[src/rtl/pong_score_keeper_if.sv]
// Game-side signal bundle for the Pong score keeper: ball/paddle positions and
// draw coordinates in, game state and scores out.
interface pong_score_keeper_if;
   logic       start;
   logic [5:0] ball_x;
   logic [5:0] ball_y;
   logic [5:0] paddle1_y;
   logic [5:0] paddle2_y;
   logic [5:0] column_count;
   logic [5:0] row_count;
   logic       ball_enable;
   logic [3:0] score1;
   logic [3:0] score2;
   logic       point_pulse;
   logic       game_active;
   logic [1:0] winner;
   logic       draw_ball;

   // Game/video side: drives positions and start, observes game state.
   modport master (
      output start, ball_x, ball_y, paddle1_y, paddle2_y, column_count, row_count,
      input  ball_enable, score1, score2, point_pulse, game_active, winner, draw_ball
   );

   // Score keeper side.
   modport slave (
      input  start, ball_x, ball_y, paddle1_y, paddle2_y, column_count, row_count,
      output ball_enable, score1, score2, point_pulse, game_active, winner, draw_ball
   );
endinterface

[src/rtl/pong_score_keeper.sv]
// Pong game sequencer: detects wall misses on ball position changes, keeps both
// scores, runs serve / point-hold / game-over and gates the ball controller.
module pong_score_keeper #(
   parameter int GAME_WIDTH    = 40,
   parameter int GAME_HEIGHT   = 30,
   parameter int PADDLE_HEIGHT = 6,
   parameter int WIN_SCORE     = 9,
   parameter int POINT_HOLD    = 25000000
) (
   input  logic                 clock,
   input  logic                 reset,
   pong_score_keeper_if.slave   bus
);

   typedef enum logic [1:0] {
      IDLE,
      RUNNING,
      POINT,
      GAME_OVER
   } state_t;

   localparam int                HOLD_W    = $clog2(POINT_HOLD + 1);
   localparam logic [HOLD_W-1:0] HOLD_LOAD = HOLD_W'(POINT_HOLD - 1);
   localparam logic [3:0]        WIN       = 4'(WIN_SCORE);
   localparam logic [5:0]        RIGHT_X   = 6'(GAME_WIDTH - 1);
   localparam logic [6:0]        PAD_H     = 7'(PADDLE_HEIGHT);

   state_t              r_state;
   logic [HOLD_W-1:0]   r_hold_cnt;
   logic [5:0]          r_prev_x;
   logic [5:0]          r_prev_y;
   logic                r_ball_enable;
   logic [3:0]          r_score1;
   logic [3:0]          r_score2;
   logic                r_point_pulse;
   logic                r_game_active;
   logic [1:0]          r_winner;
   logic                r_draw_ball;

   logic                w_pos_event;
   logic [6:0]          w_ball_y7;
   logic [6:0]          w_pad1_top;
   logic [6:0]          w_pad2_top;
   logic                w_on_paddle1;
   logic                w_on_paddle2;
   logic                w_left_miss;
   logic                w_right_miss;
   logic [3:0]          w_score1_sat;
   logic [3:0]          w_score2_sat;
   logic                w_game_won;
   logic                w_pix_match;
   logic                w_unused_height;

   // Board height only sizes the row range seen by the ball controller.
   assign w_unused_height = (GAME_HEIGHT > 0);

   // A miss counts once per ball arrival: only when the sampled position moves.
   assign w_pos_event = (bus.ball_x != r_prev_x) || (bus.ball_y != r_prev_y);

   // Hit window compared at 7 bits so a paddle near row 63 does not wrap.
   assign w_ball_y7    = {1'b0, bus.ball_y};
   assign w_pad1_top   = {1'b0, bus.paddle1_y};
   assign w_pad2_top   = {1'b0, bus.paddle2_y};
   assign w_on_paddle1 = (w_ball_y7 >= w_pad1_top) && (w_ball_y7 < w_pad1_top + PAD_H);
   assign w_on_paddle2 = (w_ball_y7 >= w_pad2_top) && (w_ball_y7 < w_pad2_top + PAD_H);

   assign w_left_miss  = w_pos_event && (bus.ball_x == 6'd0)    && !w_on_paddle1;
   assign w_right_miss = w_pos_event && (bus.ball_x == RIGHT_X) && !w_on_paddle2;

   assign w_score1_sat = (r_score1 < WIN) ? r_score1 + 4'd1 : r_score1;
   assign w_score2_sat = (r_score2 < WIN) ? r_score2 + 4'd1 : r_score2;
   assign w_game_won   = (w_left_miss  && (w_score2_sat == WIN)) ||
                         (w_right_miss && (w_score1_sat == WIN));

   assign w_pix_match  = (bus.column_count == bus.ball_x) && (bus.row_count == bus.ball_y);

   // NOTE: every register here, including the position history and hold counter,
   // is cleared by the synchronous reset so a mid-game reset leaves nothing behind;
   // all updates use <= so each branch sees the pre-edge values.
   always_ff @(posedge clock) begin
      if (reset) begin
         r_state       <= IDLE;
         r_hold_cnt    <= '0;
         r_prev_x      <= '0;
         r_prev_y      <= '0;
         r_ball_enable <= 1'b0;
         r_score1      <= '0;
         r_score2      <= '0;
         r_point_pulse <= 1'b0;
         r_game_active <= 1'b0;
         r_winner      <= '0;
         r_draw_ball   <= 1'b0;
      end else begin
         r_prev_x      <= bus.ball_x;
         r_prev_y      <= bus.ball_y;
         r_point_pulse <= 1'b0;
         r_draw_ball   <= w_pix_match;

         case (r_state)
            IDLE: begin
               if (bus.start) begin
                  r_state       <= RUNNING;
                  r_ball_enable <= 1'b1;
                  r_game_active <= 1'b1;
               end else begin
                  r_draw_ball   <= 1'b0;
               end
            end

            RUNNING: begin
               if (w_left_miss || w_right_miss) begin
                  if (w_left_miss) begin
                     r_score2 <= w_score2_sat;
                  end else begin
                     r_score1 <= w_score1_sat;
                  end
                  r_point_pulse <= 1'b1;
                  r_ball_enable <= 1'b0;
                  if (w_game_won) begin
                     // Winning point skips the hold entirely.
                     r_state       <= GAME_OVER;
                     r_game_active <= 1'b0;
                     r_winner      <= w_left_miss ? 2'd2 : 2'd1;
                  end else begin
                     r_state       <= POINT;
                     r_hold_cnt    <= HOLD_LOAD;
                  end
               end
            end

            POINT: begin
               if (r_hold_cnt == '0) begin
                  r_state       <= RUNNING;
                  r_ball_enable <= 1'b1;
               end else begin
                  r_hold_cnt    <= r_hold_cnt - 1'b1;
               end
            end

            GAME_OVER: begin
               if (bus.start) begin
                  r_state       <= RUNNING;
                  r_score1      <= '0;
                  r_score2      <= '0;
                  r_winner      <= '0;
                  r_ball_enable <= 1'b1;
                  r_game_active <= 1'b1;
               end
            end

            default: begin
               r_state <= IDLE;
            end
         endcase
      end
   end

   assign bus.ball_enable = r_ball_enable;
   assign bus.score1      = r_score1;
   assign bus.score2      = r_score2;
   assign bus.point_pulse = r_point_pulse;
   assign bus.game_active = r_game_active;
   assign bus.winner      = r_winner;
   assign bus.draw_ball   = r_draw_ball;

endmodule

[src/flat_wrapper.sv]
// flat-port wrapper written by rule: the top's interface ports become plain ports
module pong_score_keeper_flat 
#(
   parameter int GAME_WIDTH    = 40,
   parameter int GAME_HEIGHT   = 30,
   parameter int PADDLE_HEIGHT = 6,
   parameter int WIN_SCORE     = 9,
   parameter int POINT_HOLD    = 25000000
)
  (clock, reset, bus_start, bus_ball_x, bus_ball_y, bus_paddle1_y, bus_paddle2_y, bus_column_count, bus_row_count, bus_ball_enable, bus_score1, bus_score2, bus_point_pulse, bus_game_active, bus_winner, bus_draw_ball);
  pong_score_keeper_if bus_i ();
  input  logic clock;
  input  logic reset;
  input wire logic [$bits(bus_i.start)-1:0] bus_start;
  input wire logic [$bits(bus_i.ball_x)-1:0] bus_ball_x;
  input wire logic [$bits(bus_i.ball_y)-1:0] bus_ball_y;
  input wire logic [$bits(bus_i.paddle1_y)-1:0] bus_paddle1_y;
  input wire logic [$bits(bus_i.paddle2_y)-1:0] bus_paddle2_y;
  input wire logic [$bits(bus_i.column_count)-1:0] bus_column_count;
  input wire logic [$bits(bus_i.row_count)-1:0] bus_row_count;
  output wire logic [$bits(bus_i.ball_enable)-1:0] bus_ball_enable;
  output wire logic [$bits(bus_i.score1)-1:0] bus_score1;
  output wire logic [$bits(bus_i.score2)-1:0] bus_score2;
  output wire logic [$bits(bus_i.point_pulse)-1:0] bus_point_pulse;
  output wire logic [$bits(bus_i.game_active)-1:0] bus_game_active;
  output wire logic [$bits(bus_i.winner)-1:0] bus_winner;
  output wire logic [$bits(bus_i.draw_ball)-1:0] bus_draw_ball;
  assign bus_i.start = bus_start;
  assign bus_i.ball_x = bus_ball_x;
  assign bus_i.ball_y = bus_ball_y;
  assign bus_i.paddle1_y = bus_paddle1_y;
  assign bus_i.paddle2_y = bus_paddle2_y;
  assign bus_i.column_count = bus_column_count;
  assign bus_i.row_count = bus_row_count;
  assign bus_ball_enable = bus_i.ball_enable;
  assign bus_score1 = bus_i.score1;
  assign bus_score2 = bus_i.score2;
  assign bus_point_pulse = bus_i.point_pulse;
  assign bus_game_active = bus_i.game_active;
  assign bus_winner = bus_i.winner;
  assign bus_draw_ball = bus_i.draw_ball;
  pong_score_keeper #(.GAME_WIDTH(GAME_WIDTH), .GAME_HEIGHT(GAME_HEIGHT), .PADDLE_HEIGHT(PADDLE_HEIGHT), .WIN_SCORE(WIN_SCORE), .POINT_HOLD(POINT_HOLD)) u_core (.clock(clock), .reset(reset), .bus(bus_i));
endmodule
[config.mk]
export PLATFORM = asap7
export DESIGN_NAME = pong_score_keeper_flat
export DESIGN_NICKNAME = d
export VERILOG_FILES = /design/src/rtl/pong_score_keeper_if.sv /design/src/rtl/pong_score_keeper.sv /design/src/flat_wrapper.sv
export SDC_FILE = /design/constraint.sdc
export NUM_CORES = 1
export LEC_CHECK = 0
export ABC_AREA = 1
export BUFFER_PORTS_ARGS = -buffer_cell BUFx2_ASAP7_75t_R
export CAP_MARGIN = 20
export CORE_ASPECT_RATIO = 0.7
export CORE_MARGIN = 1
export CORE_UTILIZATION = 55
export CORNER = BC
export DETAILED_ROUTE_END_ITERATION = 10
export GPL_ROUTABILITY_DRIVEN = 0
export GPL_TIMING_DRIVEN = 1
export HOLD_SLACK_MARGIN = 12.0
export PLACE_DENSITY_LB_ADDON = 0.05
export SYNTH_ARGS = -nofsm -noshare
export SYNTH_HDL_FRONTEND = slang
export SYNTH_SLANG_ARGS = --single-unit
export TNS_END_PERCENT = 10
[constraint.sdc]
# times in ps, capacitances in fF
create_clock -name clock -period 420 [get_ports clock]
set_input_delay 42 -clock clock [delete_from_list [all_inputs] [get_ports clock]]
set_output_delay 42 -clock clock [all_outputs]
set_load 10 [all_outputs]
==> results of run 1 <==
layout make-up:
cell class	count	area, µm²
flip-flops and latches	53	15.5
well taps	64	1.87
multi-input cells	384	40.7
fillers	620	41.9
clock buffers	6	0.948
repair buffers	56	4.14
clock inverters	2	0.175
inverters	79	3.53
cell usage in the layout (no fill, tap or decap):
cell type / netlist / routed
AND2x2: 28 / 28
AND3x1: 14 / 14
AND4x1: 4 / 4
AO21x1: 34 / 34
AO221x1: 1 / 1
AO22x1: 1 / 1
AOI211x1: 2 / 2
AOI21x1: 43 / 43
AOI22x1: 1 / 1
BUFx2: 10 / 52
BUFx24: 0 / 1
BUFx3: 4 / 4
BUFx4: 0 / 5
DFFHQNx1: 53 / 53
INVx1: 77 / 77
INVx2: 1 / 1
INVx3: 0 / 1
INVx5: 1 / 2
NAND2x1: 66 / 66
NAND2x2: 2 / 2
NAND3x1: 8 / 8
NOR2x1: 77 / 77
NOR2x2: 2 / 2
NOR3x1: 4 / 4
OA21x2: 9 / 9
OAI21x1: 38 / 38
OR2x2: 2 / 2
OR3x1: 2 / 2
OR4x1: 3 / 3
OR5x1: 2 / 2
XNOR2x2: 6 / 6
XOR2x2: 35 / 35
power breakdown:
group,switching [W],total [W],leakage [nW],internal (W)
clock,0.0000691,0.000133,0.968,0.0000639
sequential,0.00000341,0.000197,8.66,0.000194
combinational,0.0000728,0.000128,33.0,0.0000549
total,0.000145,0.000458,42.7,0.000312
layer usage:
metal  track usage [%]  vias up  share of wire (%)
M2                24.7     2262                 47
M6                   0        0                  0
M3                14.6      202                 41
M5                1.99        0                2.7
M7                   0        -                  0
M4                2.43       28                9.1
M1                   -     1777                  -
cell families (layout without fill, tap and decap cells):
group / Yosys count / in the layout / synth area share, %
AOI/OAI and AO/OA: 129 / 129 / 23.0
DFF: 53 / 53 / 25.2
buffers and inverters: 98 / 143 / 8.59
and+or+nand+nor: 214 / 214 / 32.5
xor gates and xnor gates: 41 / 41 / 10.7
worst paths after layout:
| kind | slack (ps) | to | startpoint |
|---|---|---|---|
| hold reg to reg | 40 | u_core.r_hold_cnt[4] | u_core.r_hold_cnt[4] |
| setup / recovery | 117 | u_core.r_hold_cnt[14] | u_core.r_hold_cnt[3] |
| hold / removal | 14 | u_core.r_prev_y[0] | bus_ball_y[0] |
| setup reg to reg | 117 | u_core.r_hold_cnt[14] | u_core.r_hold_cnt[3] |
state kept, by name, indices dropped and copies added, names as in the netlist, 2 cells and up:
name / count
u_core.bus.score2: 4
u_core.bus.score1: 4
u_core.r_prev_x: 6
u_core.bus.winner: 2
u_core.r_hold_cnt: 25
u_core.r_state: 2
u_core.r_prev_y: 6
Yosys cell counts (6+ instances only):
cell type  instances
AND2x2            28
AND3x1            14
AO21x1            34
AOI21x1           43
BUFx2             10
DFFHQNx1          53
INVx1             77
NAND2x1           66
NAND3x1            8
NOR2x1            77
OA21x2             9
OAI21x1           38
XNOR2x2            6
XOR2x2            35
critical path, cell delays in order (launching register included):
cell	delay, ps
DFFHQNx1	52
NAND2x1	21
NOR2x1	20
NAND3x1	23
NOR3x1	18
NAND3x1	20
NOR3x1	16
AOI21x1	19
OAI21x1	45
BUFx3	40
AOI21x1	12
metrics by stage:
stage                     hold WS, ps  setup slack, ps
after floorplan                  37.9              164
after global placement           38.7              103
after detailed placement         39.5             99.2
after CTS                        13.5              118
after global routing             13.2              101
final                            14.4              117
==> metrics.txt, run 1 <==
status=complete, no violations; standard-cell rows=32; placed inst area=between 60 and 70 µm²; starting DRC count in detailed routing=70; final instance area=66.8 µm²; CP Max Fanout=18; Final ANT Viol Nets=0; root buffer cell=BUFx4; Power Total=approximately 0.00046 W; clk slew on worst S/H paths=~26 ps; detailed-placement wirelength estimate=around 880 µm; CTS tree=done; Final Util=roughly 60%; io pins=53; Worst-Margin Slew=around 130 ps; P per Cell Area=about 6900 nW/µm²; Worst-Skew Late Latency=approximately 46 ps; TritonRoute pass-1 iters=3; Final period util=between 70% and 80%; Nets=just over 600; top cell type's share of synthesized area=about a quarter; routed length on M2=about 530 µm; Vias=between 4000 and 5000; dpl cells=approximately 640; total global routing track utilization=under 10%; Die Ht=approximately 11 µm; CTS Buf Count=5; #FFs+latches synth=53; total grt overflow=0; DR DRC count=0; Hold Path Stages=3; Die W=approximately 15 µm; via/cell ratio=about 6.6; clk sinks=53; Ant. Diodes=0; crit path capture type=flip-flop; htree depth=2; synth warn=1; Max Slew Vio Count=0; Net Count, Synth=approximately 570; Buffers on Ports=52; startpoint class of the critical path=flip-flop; largest net degree at the start of global routing=33; Initial Util=a little under three fifths; FF-to-FF path depth=10; largest cells by area after synthesis=DFFHQNx1 25%, NOR2x1 11%, NAND2x1 9.4%; M3 wire len=between 400 and 500 µm; Syn Inst Count=about 540; RSZ-0062 raised after global routing=false; vias in the first global route=roughly 4100; DRT Wirelength=about 1100 µm; Post-Syn Area per Cell=between 0.1 and 0.15 µm²; post-CTS sizing=0; hold crit path type=in -> reg; final setup TNS=0 ps; f_max=~3.3 GHz; total die area=159 µm²; clock skew=between 4 and 5 ps; Core Box Area=about 110 µm²; Final Hold Vio Count=0; LEAKAGE=about 43 nW; drt wl/cell=1.72 µm; kind of critical path=reg -> reg; Peak VDD IR=2.56 mV; first-pass GRT wire length=approximately 1900 µm; fraction of layout cells with a size suffix above 1=25.9%; Hold Buf Count CTS=0; leading area contributor after synthesis=DFFHQNx1; non-filler cells, final=roughly 640; Setup Buffers After CTS=0; final setup fails=0; Primary FF master, synth=DFFHQNx1; Max Cap Violations=0; Distinct cells, synth=31; synthesized area=slightly above 60 µm²; Clock Path Buffers=2; post-route minimum period=303 ps; fraction of registers with async set/reset=0%; WL M4=roughly 100 µm; sequential area share after synthesis=25.2%; Worst EP required=457 ps; Area Growth Syn to Fin=8.76%; CP Data Arrival Time=~340 ps; normalized max-slew margin=about 60%
(Power assumes the default switching activity.)
==> inputs of run 2 (changes only) <==
==> constraint.sdc (replaced) <==
# times in ps, capacitances in fF
create_clock -name clock -period 280 [get_ports clock]
set_input_delay 28 -clock clock [delete_from_list [all_inputs] [get_ports clock]]
set_output_delay 28 -clock clock [all_outputs]
set_load 10 [all_outputs]
==> run 2 against run 1 <==
  * Sequential share of layout area shrank 0.45 points
  * Sequential power grew 50%
  * Cell area grew 2.0%
  * Die area is the same
  * Wire length grew 4.3%
  * Cell count grew 3.1%
  * Total power grew 40%
  * Utilization grew 1.2 points
  * Global-route usage grew 0.13 points
  * Largest cell class unchanged
==> metrics.txt, run 2 (same netlist as run 1, synthesis figures left out) <==
status=complete, no violations (unchanged); GR Layer Usage M3=15.3% (was 14.6%); drt wl/cell=1.74 µm (was 1.72 µm); Sw Pwr=0.000206 W (was 0.000145 W); clock share of power=22.9% (was 29.1%); Final Hold Vio Count=0 (unchanged); io pins=53 (unchanged); total die area=159 µm² (unchanged); hold crit path type=in -> reg (unchanged); Core Box Area=109 µm² (unchanged); Largest regs=u_core.r_hold_cnt: 25 flops, u_core.r_prev_x: 6 flops, u_core.r_prev_y: 6 flops (unchanged); clk slew on worst S/H paths=22 ps (was 26 ps); final instance area=68.1 µm² (was 66.8 µm²); P per Cell Area=9390 nW/µm² (was 6850 nW/µm²); Ant. Diodes=0 (unchanged); CP Data Arrival Time=307 ps (was 341 ps); sequential power share=46.1% (was 43.0%); HP Start=bus_ball_y[1] (was bus_ball_y[0]); reg2reg start=u_core.r_hold_cnt[5] (was u_core.r_hold_cnt[3]); Vias=4438 (was 4269); pre-CTS WS=8.85 ps (was 99.2 ps); Int Pwr=0.000433 W (was 0.000312 W); Combinational Power Share=30.9% (was 27.9%); total grt overflow=0 (unchanged); htree depth=2 (unchanged); Nets=639 (was 618); final setup fails=0 (unchanged); DRT Wirelength=1150 µm (was 1110 µm); Die Ht=10.8 µm (unchanged); Worst Hold End=u_core.r_prev_y[1] (was u_core.r_prev_y[0]); starting DRC count in detailed routing=61 (was 70); Most flops, register=u_core.r_hold_cnt (unchanged); Hold Path Stages=3 (unchanged); clk sinks=53 (unchanged); f_max=3.74 GHz (was 3.30 GHz); Final ANT Viol Nets=0 (unchanged); clock skew=2.96 ps (was 4.68 ps); RSZ-0062 raised after global routing=false (unchanged); crit path capture type=flip-flop (unchanged); CP startpoint=u_core.r_hold_cnt[5] (was u_core.r_hold_cnt[3]); LEAKAGE=44.2 nW (was 42.7 nW); Area Growth Syn to Fin=10.9% (was 8.76%); Worst R2R End=u_core.r_hold_cnt[7] (was u_core.r_hold_cnt[14]); post-route minimum period=268 ps (was 303 ps); total global routing track utilization=9.01% (was 8.88%); commonest cells after routing, fill and taps aside=77 x INVx1, 77 x NOR2x1, 66 x NAND2x1, 63 x BUFx2, 53 x DFFHQNx1 (was 77 x INVx1, 77 x NOR2x1, 66 x NAND2x1, 53 x DFFHQNx1, 52 x BUFx2); CTS Buf Count=5 (unchanged); FF-to-FF path depth=11 (was 10); vias in the first global route=4151 (was 4070); reg-to-reg slack, setup=12 ps (was 117 ps); Die W=14.6 µm (unchanged); fillers=623 (was 620); CP Max Fanout=27 (was 18); Initial Util=56.5% (unchanged); Worst-Margin Slew=121 ps (was 127 ps); Buffers on Ports=52 (unchanged); Worst EP required=319 ps (was 457 ps); startpoint class of the critical path=flip-flop (unchanged); post-CTS sizing=0 (unchanged); fraction of layout cells with a size suffix above 1=28.3% (was 25.9%); Largest register FFs=25 (unchanged); gr busiest metal=M2 (unchanged); largest net degree at the start of global routing=32 (was 33); CTS tree=done (unchanged); grt M4 use=2.89% (was 2.43%); Power Total=0.000639 W (was 0.000458 W); FF+latch area=15.5 µm² (unchanged); Max Slew Vio Count=0 (unchanged); Clock Path Buffers=2 (unchanged); Max Cap Violations=0 (unchanged); GR Util M2=24.4% (was 24.7%); Multi-input gate area=40.7 µm² (unchanged); Worst-Skew Late Latency=45 ps (was 46 ps); TritonRoute pass-1 iters=3 (unchanged); switching share of power=32.2% (was 31.8%); Final period util=95.6% (was 72.2%); first-pass GRT wire length=1890 µm (was 1870 µm); Peak VDD IR=2.89 mV (was 2.56 mV); DR DRC count=0 (unchanged); placed inst area=66.7 µm² (was 65.7 µm²); standard-cell rows=32 (unchanged); Setup Buffers After CTS=0 (unchanged); final setup TNS=0 ps (unchanged); kind of critical path=reg -> reg (unchanged); detailed-placement wirelength estimate=908 µm (was 879 µm); normalized max-slew margin=62.3% (was 60.2%); root buffer cell=BUFx4 (unchanged); via/cell ratio=6.68 (was 6.63); Setup WS post-layout=12.4 ps (was 117 ps)
## run 2: cell count changes in the layout (fill, tap and decap cells not counted), sizes merged
cell / change
BUF: +22
INV: -2
## run 2: critical path, stage by stage, from the launching register on
cell,delay [ps]
DFFHQNx1,50
NAND2x1,16
NOR2x1,19
NAND3x1,22
NOR3x1,18
NAND3x1,20
NOR3x1,16
AOI21x1,20
OAI21x1,11
BUFx6f,23
AND2x2,26
NOR2x1,8
## run 2: worst max path at each step
stage | endpoint | slack (ps) | depth (start not counted)
after detailed placement | u_core.r_hold_cnt[7] | 9 | 15
after global routing | u_core.r_hold_cnt[7] | 3 | 11
final | u_core.r_hold_cnt[7] | 12 | 11
after global placement | u_core.r_hold_cnt[6] | 13 | 15
after floorplan | u_core.r_hold_cnt[11] | 29 | 10
after CTS | u_core.r_hold_cnt[10] | 19 | 11
## run 2: cell type report
cell class | instances | area share [%]
clock buffer | 7 | 1.03
inverter | 79 | 5.18
timing repair buffer | 77 | 8.65
tap | 64 | 2.74
sequential | 53 | 22.7
multi-input combinational | 384 | 59.7
## run 2: routing by layer
| layer | wire, µm | part of all wire, % |
|---|---|---|
| M3 | 484 | 42 |
| M7 | 0 | 0 |
| M2 | 519 | 45 |
| M5 | 28 | 2.4 |
| M4 | 121 | 10 |
| M6 | 0 | 0 |
## run 2: through the flow
stage / hold slack, ps / instances / util, %
after floorplan: 29.8 / 535 / -
after global placement: 38.8 / 647 / 61.3
after detailed placement: 39.1 / 647 / 61.3
after CTS: 12.4 / 664 / 62.7
after global routing: 12.5 / 664 / 62.7
final: 12.5 / 664 / 62.7
## run 2: repair_timing
action | in CTS | in global routing
endpoints found under the setup margin | 0 | 0
hold endpoints to repair | 11 | 0
hold buffers | 10 | 0
## run 2: power groups by stage
stage | Clock [W] | Sequential (W) | Combinational, W
after detailed placement | 0 | 0.000306 | 0.000194
after global placement | 0 | 0.000306 | 0.000193
after global routing | 0.000155 | 0.000295 | 0.000207
after floorplan | 0 | 0.000306 | 0.000163
after CTS | 0.000148 | 0.000295 | 0.000198
final | 0.000147 | 0.000295 | 0.000198
